<file path="src/rtl/mealy_seq_detector_if.sv">
// Serial detector port bundle: sampler side drives en/clear/w, status side reads z, z_q, fill and count.
interface mealy_seq_detector_if #(
  parameter int PATTERN_LEN = 3,
  parameter int COUNT_W     = 8
);
  localparam int FILL_W = $clog2(PATTERN_LEN);

  logic               en;
  logic               clear;
  logic               w;
  logic               z;
  logic               z_q;
  logic [FILL_W-1:0]  fill;
  logic [COUNT_W-1:0] count;

  modport master (output en, clear, w, input z, z_q, fill, count);
  modport slave  (input en, clear, w, output z, z_q, fill, count);
endinterface

</file>
<file path="src/rtl/mealy_seq_detector.sv">
// Parametrised serial Mealy pattern detector with combinational and registered match
// outputs, history fill level and a saturating match counter.
module mealy_seq_detector #(
  parameter int                     PATTERN_LEN = 3,
  parameter logic [PATTERN_LEN-1:0] PATTERN     = 3'b101,
  parameter bit                     OVERLAP     = 1'b1,
  parameter int                     COUNT_W     = 8
) (
  input  logic                 clk,
  input  logic                 reset_n,
  mealy_seq_detector_if.slave  bus
);
  localparam int HW = PATTERN_LEN - 1;
  localparam int FW = $clog2(PATTERN_LEN);

  logic [HW-1:0]          hist;
  logic [FW-1:0]          fill_r;
  logic [COUNT_W-1:0]     cnt_r;
  logic                   zq_r;
  logic [PATTERN_LEN-1:0] cand;
  logic                   full;
  logic                   match;

  // hist[0] is the most recently accepted bit, so the incoming bit lands at the LSB
  assign cand  = {hist, bus.w};
  assign full  = (fill_r == FW'(HW));
  assign match = bus.en & ~bus.clear & full & (cand == PATTERN);

  always_ff @(posedge clk or negedge reset_n) begin
    if (!reset_n) begin
      hist   <= '0;
      fill_r <= '0;
      cnt_r  <= '0;
      zq_r   <= 1'b0;
    end else begin
      zq_r <= match;
      if (bus.clear) begin
        hist   <= '0;
        fill_r <= '0;
        cnt_r  <= '0;
      end else if (bus.en) begin
        // non-overlapping mode restarts the search from an empty history
        if (match && !OVERLAP) begin
          hist   <= '0;
          fill_r <= '0;
        end else begin
          hist <= cand[HW-1:0];
          if (!full) fill_r <= fill_r + 1'b1;
        end
        if (match && (cnt_r != '1)) cnt_r <= cnt_r + 1'b1;
      end
    end
  end

  assign bus.z     = match;
  assign bus.z_q   = zq_r;
  assign bus.fill  = fill_r;
  assign bus.count = cnt_r;
endmodule

</file>
<file path="src/flat_wrapper.sv">
// flat-port wrapper written by rule: the top's interface ports become plain ports
module mealy_seq_detector_flat 
#(
  parameter int                     PATTERN_LEN = 3,
  parameter logic [PATTERN_LEN-1:0] PATTERN     = 3'b101,
  parameter bit                     OVERLAP     = 1'b1,
  parameter int                     COUNT_W     = 8
)
  (clk, reset_n, bus_en, bus_clear, bus_w, bus_z, bus_z_q, bus_fill, bus_count);
  mealy_seq_detector_if #(.PATTERN_LEN(PATTERN_LEN), .COUNT_W(COUNT_W)) bus_i ();
  input  logic clk;
  input  logic reset_n;
  input wire logic [$bits(bus_i.en)-1:0] bus_en;
  input wire logic [$bits(bus_i.clear)-1:0] bus_clear;
  input wire logic [$bits(bus_i.w)-1:0] bus_w;
  output wire logic [$bits(bus_i.z)-1:0] bus_z;
  output wire logic [$bits(bus_i.z_q)-1:0] bus_z_q;
  output wire logic [$bits(bus_i.fill)-1:0] bus_fill;
  output wire logic [$bits(bus_i.count)-1:0] bus_count;
  assign bus_i.en = bus_en;
  assign bus_i.clear = bus_clear;
  assign bus_i.w = bus_w;
  assign bus_z = bus_i.z;
  assign bus_z_q = bus_i.z_q;
  assign bus_fill = bus_i.fill;
  assign bus_count = bus_i.count;
  mealy_seq_detector #(.PATTERN_LEN(PATTERN_LEN), .PATTERN(PATTERN), .OVERLAP(OVERLAP), .COUNT_W(COUNT_W)) u_core (.clk(clk), .reset_n(reset_n), .bus(bus_i));
endmodule
</file>
<file path="config.mk">
export PLATFORM = asap7
export DESIGN_NAME = mealy_seq_detector_flat
export DESIGN_NICKNAME = d
export VERILOG_FILES = /design/src/rtl/mealy_seq_detector_if.sv /design/src/rtl/mealy_seq_detector.sv /design/src/flat_wrapper.sv
export SDC_FILE = /design/constraint.sdc
export NUM_CORES = 1
export LEC_CHECK = 0
export ABC_AREA = 1
export BUFFER_PORTS_ARGS = -buffer_cell BUFx2_ASAP7_75t_R
export CAP_MARGIN = 25
export CORE_AREA = 1 1 8.2 8.4
export CORNER = BC
export CTS_BUF_LIST = BUFx2_ASAP7_75t_R BUFx4_ASAP7_75t_R BUFx8_ASAP7_75t_R
export CTS_CLUSTER_DIAMETER = 10
export CTS_CLUSTER_SIZE = 24
export DETAILED_ROUTE_END_ITERATION = 16
export DIE_AREA = 0 0 9.2 9.4
export GPL_ROUTABILITY_DRIVEN = 0
export PLACE_DENSITY = 0.48
export SKIP_CTS_REPAIR_TIMING = 1
export SYNTH_ARGS = -nofsm -noshare
export SYNTH_HDL_FRONTEND = slang
export SYNTH_SLANG_ARGS = --single-unit
</file>
<file path="constraint.sdc">
# times in ps, capacitances in fF
create_clock -name clk -period 304 [get_ports clk]
set_input_delay 15.2 -clock clk [delete_from_list [all_inputs] [get_ports clk]]
set_output_delay 15.2 -clock clk [all_outputs]
set_load 0.5 [all_outputs]
</file>
==> results.cfg <==
[run_status]
status = completed

[critical_path]
critPathRequiredTime_ps = 323
arrival_ps = 195
worstSetupEndpointType = register
start_kind = register
crit_type = register to register
cp_max_fo = 6

[synth]
ys_seq_area_frac = 0.394
synth_ff_type = DFFASRHQNx1
ys_types = 20
synth_area_leaders = DFFASRHQNx1 39%, NAND2x1 12%, OAI21x1 8.4%, NOR2x1 7.7%, INVx1 5.3%
synth-warning-count = 1
netlist.area_leader.share = 0.394
ys_ff_latch = 13
yosysTopAreaCell = DFFASRHQNx1
netlist_area_um2 = 12.5
synth_area_per_cell_um2 = 0.136
yosysMostFrequentCell = NAND2x1
netlist_instances = 92
synthTopCellsByCount = 17 x NAND2x1, 15 x INVx1, 13 x DFFASRHQNx1, 11 x NOR2x1, 9 x OAI21x1
async_flop_share = 1.00

[sta]
rsz0062_at_grt = false
timing.final.crit_share = 0.577
fmax_ghz = 5.71
hold_viol_final = 0
fin_crit_ps = 175
drv_slew = 0
max_slew_margin = 0.848
setup_tns_ps = 0
fin_skew_ps = 1.99
setup_violations = 0
worst_slew_pin_slew_ps = 48.7

[global_route]
grt_overflow = 0
grt_max_degree = 14
grt.total_usage = 0.0334
grt_pass1_wl_um = 356
grt_pass1_vias = 750

[cts]
clk_latency_ps = 31
cts_buffers = 3
cts_tree = built
clock_path_buffers = 2
cts_sinks = 13
path_clk_slew_ps = 18
root_buffer = BUFx2
cts_max_level = 1

[placed_design]
portBuffers = 16
dp_hpwl_um = 177
post_dp_cell_area_um2 = 15.6
dp_cells = 173

[detailed_routing]
drc = 0
via_count = 823
ant_nets = 0
firstDrtPassIters = 2
totalWireLength_um = 222
vias_per_cell = 4.52
dr.first_iter.drc_count = 1
wl_per_cell_um = 1.22

[die]
die_h_um = 9.40
io_pins = 17
core_area_um2 = 52.0
rows = 27
fp.dieW_um = 9.20
die_area_um2 = 86.5
initial_core_util = 0.240

[finish]
fin_nets = 134
final_cell_area_um2 = 16.3
fillCellCount = 257
drive_gt1_frac = 0.320
stdcell_count = 182
area_growth_pct = 30.2
num_antenna_cells = 0

[power]
p_leak_nw = 7.10
power_density_mw_per_mm2 = 6190
ir_drop_uv = 1380

[flow_run]
cap_viol_max_count = 0

[worst_hold_path]
hold_path.class = input pin to register
[metal layers]
metal  up-vias  wire, um  global-route usage
M6           0         0                   0
M7           -         0                   0
M3          35        95              0.0546
M5           0         8              0.0124
M4           9        17              0.0168
M2         438       101              0.0806
M1         341         -                   -
[final timing paths]
path	depth (start not counted)	end	from	slack, ps
worst max-delay path	6	u_core.bus.count[0]	u_core.bus.count[1]	129
worst min-delay path	2	u_core.bus.count[7]	bus_clear	0.9
worst min register to register	1	u_core.bus.count[2]	u_core.bus.count[2]	42
max in group asynchronous	5	u_core.bus.count[7]	reset_n	255
worst max register to register	6	u_core.bus.count[0]	u_core.bus.count[1]	129
min in group asynchronous	4	u_core.hist[0]	reset_n	10
[cells by family (layout without fill, tap and decap cells)]
group                     Yosys count  after routing  synth area share
and+or+nand+nor                    42             42             0.343
DFF                                13             13             0.394
buffers and inverters              17             41            0.0688
xor gates and xnor gates            4              4            0.0513
AOI/OAI and AO/OA                  15             15             0.139
other                               1             13           0.00350
[cell type report]
class / instances / area, um^2 / share of cell area
Clock buffer: 4 / 0.292 / 0.0179
Inverter: 16 / 0.714 / 0.0439
Multi-Input combinational cell: 61 / 6.66 / 0.409
Sequential cell: 13 / 4.93 / 0.303
Tap cell: 54 / 1.57 / 0.0968
Tie cell: 13 / 0.569 / 0.0349
Timing Repair Buffer: 21 / 1.53 / 0.0941
[critical path: stages (launching register included)]
cell	delay [ps]
DFFASRHQNx1	59
NOR2x2	20
NAND2x2	19
NOR2x2	14
OAI21x1	27
NAND2x1	11
NAND2x1	11
[flip-flops by register name, summed over array words and instances, names as in the netlist]
name,cells
u_core.bus.z_q,1
u_core.hist,2
u_core.bus.fill,2
u_core.bus.count,8
[report_power, final]
part	switching [mW]	internal (mW)	total [mW]
Sequential	0.00271	0.0399	0.0426
Combinational	0.0118	0.00711	0.0189
Clock	0.0216	0.0175	0.0392
Total	0.0361	0.0645	0.101
[per-stage QoR]
stage               utilization  hold slack, ps  worst slack (ps)  power [mW]
floorplan                     -           -1.70               138      0.0564
global placement          0.301            20.0               131      0.0613
detailed placement        0.301            20.2               128      0.0614
CTS                       0.306           -13.6               128       0.101
global route              0.313           0.368               123       0.105
finish                    0.313           0.905               129       0.101
[cell usage in the layout, fill, tap and decap left out, drive strengths merged]
master | Yosys | layout
BUF | 1 | 25
NAND2 | 20 | 20
INV | 16 | 16
NOR2 | 15 | 15
DFFASRHQN | 13 | 13
TIEHI | 1 | 13
OAI21 | 9 | 9
XOR2 | 4 | 4
AND2 | 2 | 2
AOI21 | 2 | 2
OR4 | 2 | 2
AO22 | 2 | 2
NAND3 | 1 | 1
NOR3 | 1 | 1
AO21 | 1 | 1
AND4 | 1 | 1
OA21 | 1 | 1
Note: power is estimated with default switching activity, not from simulation.
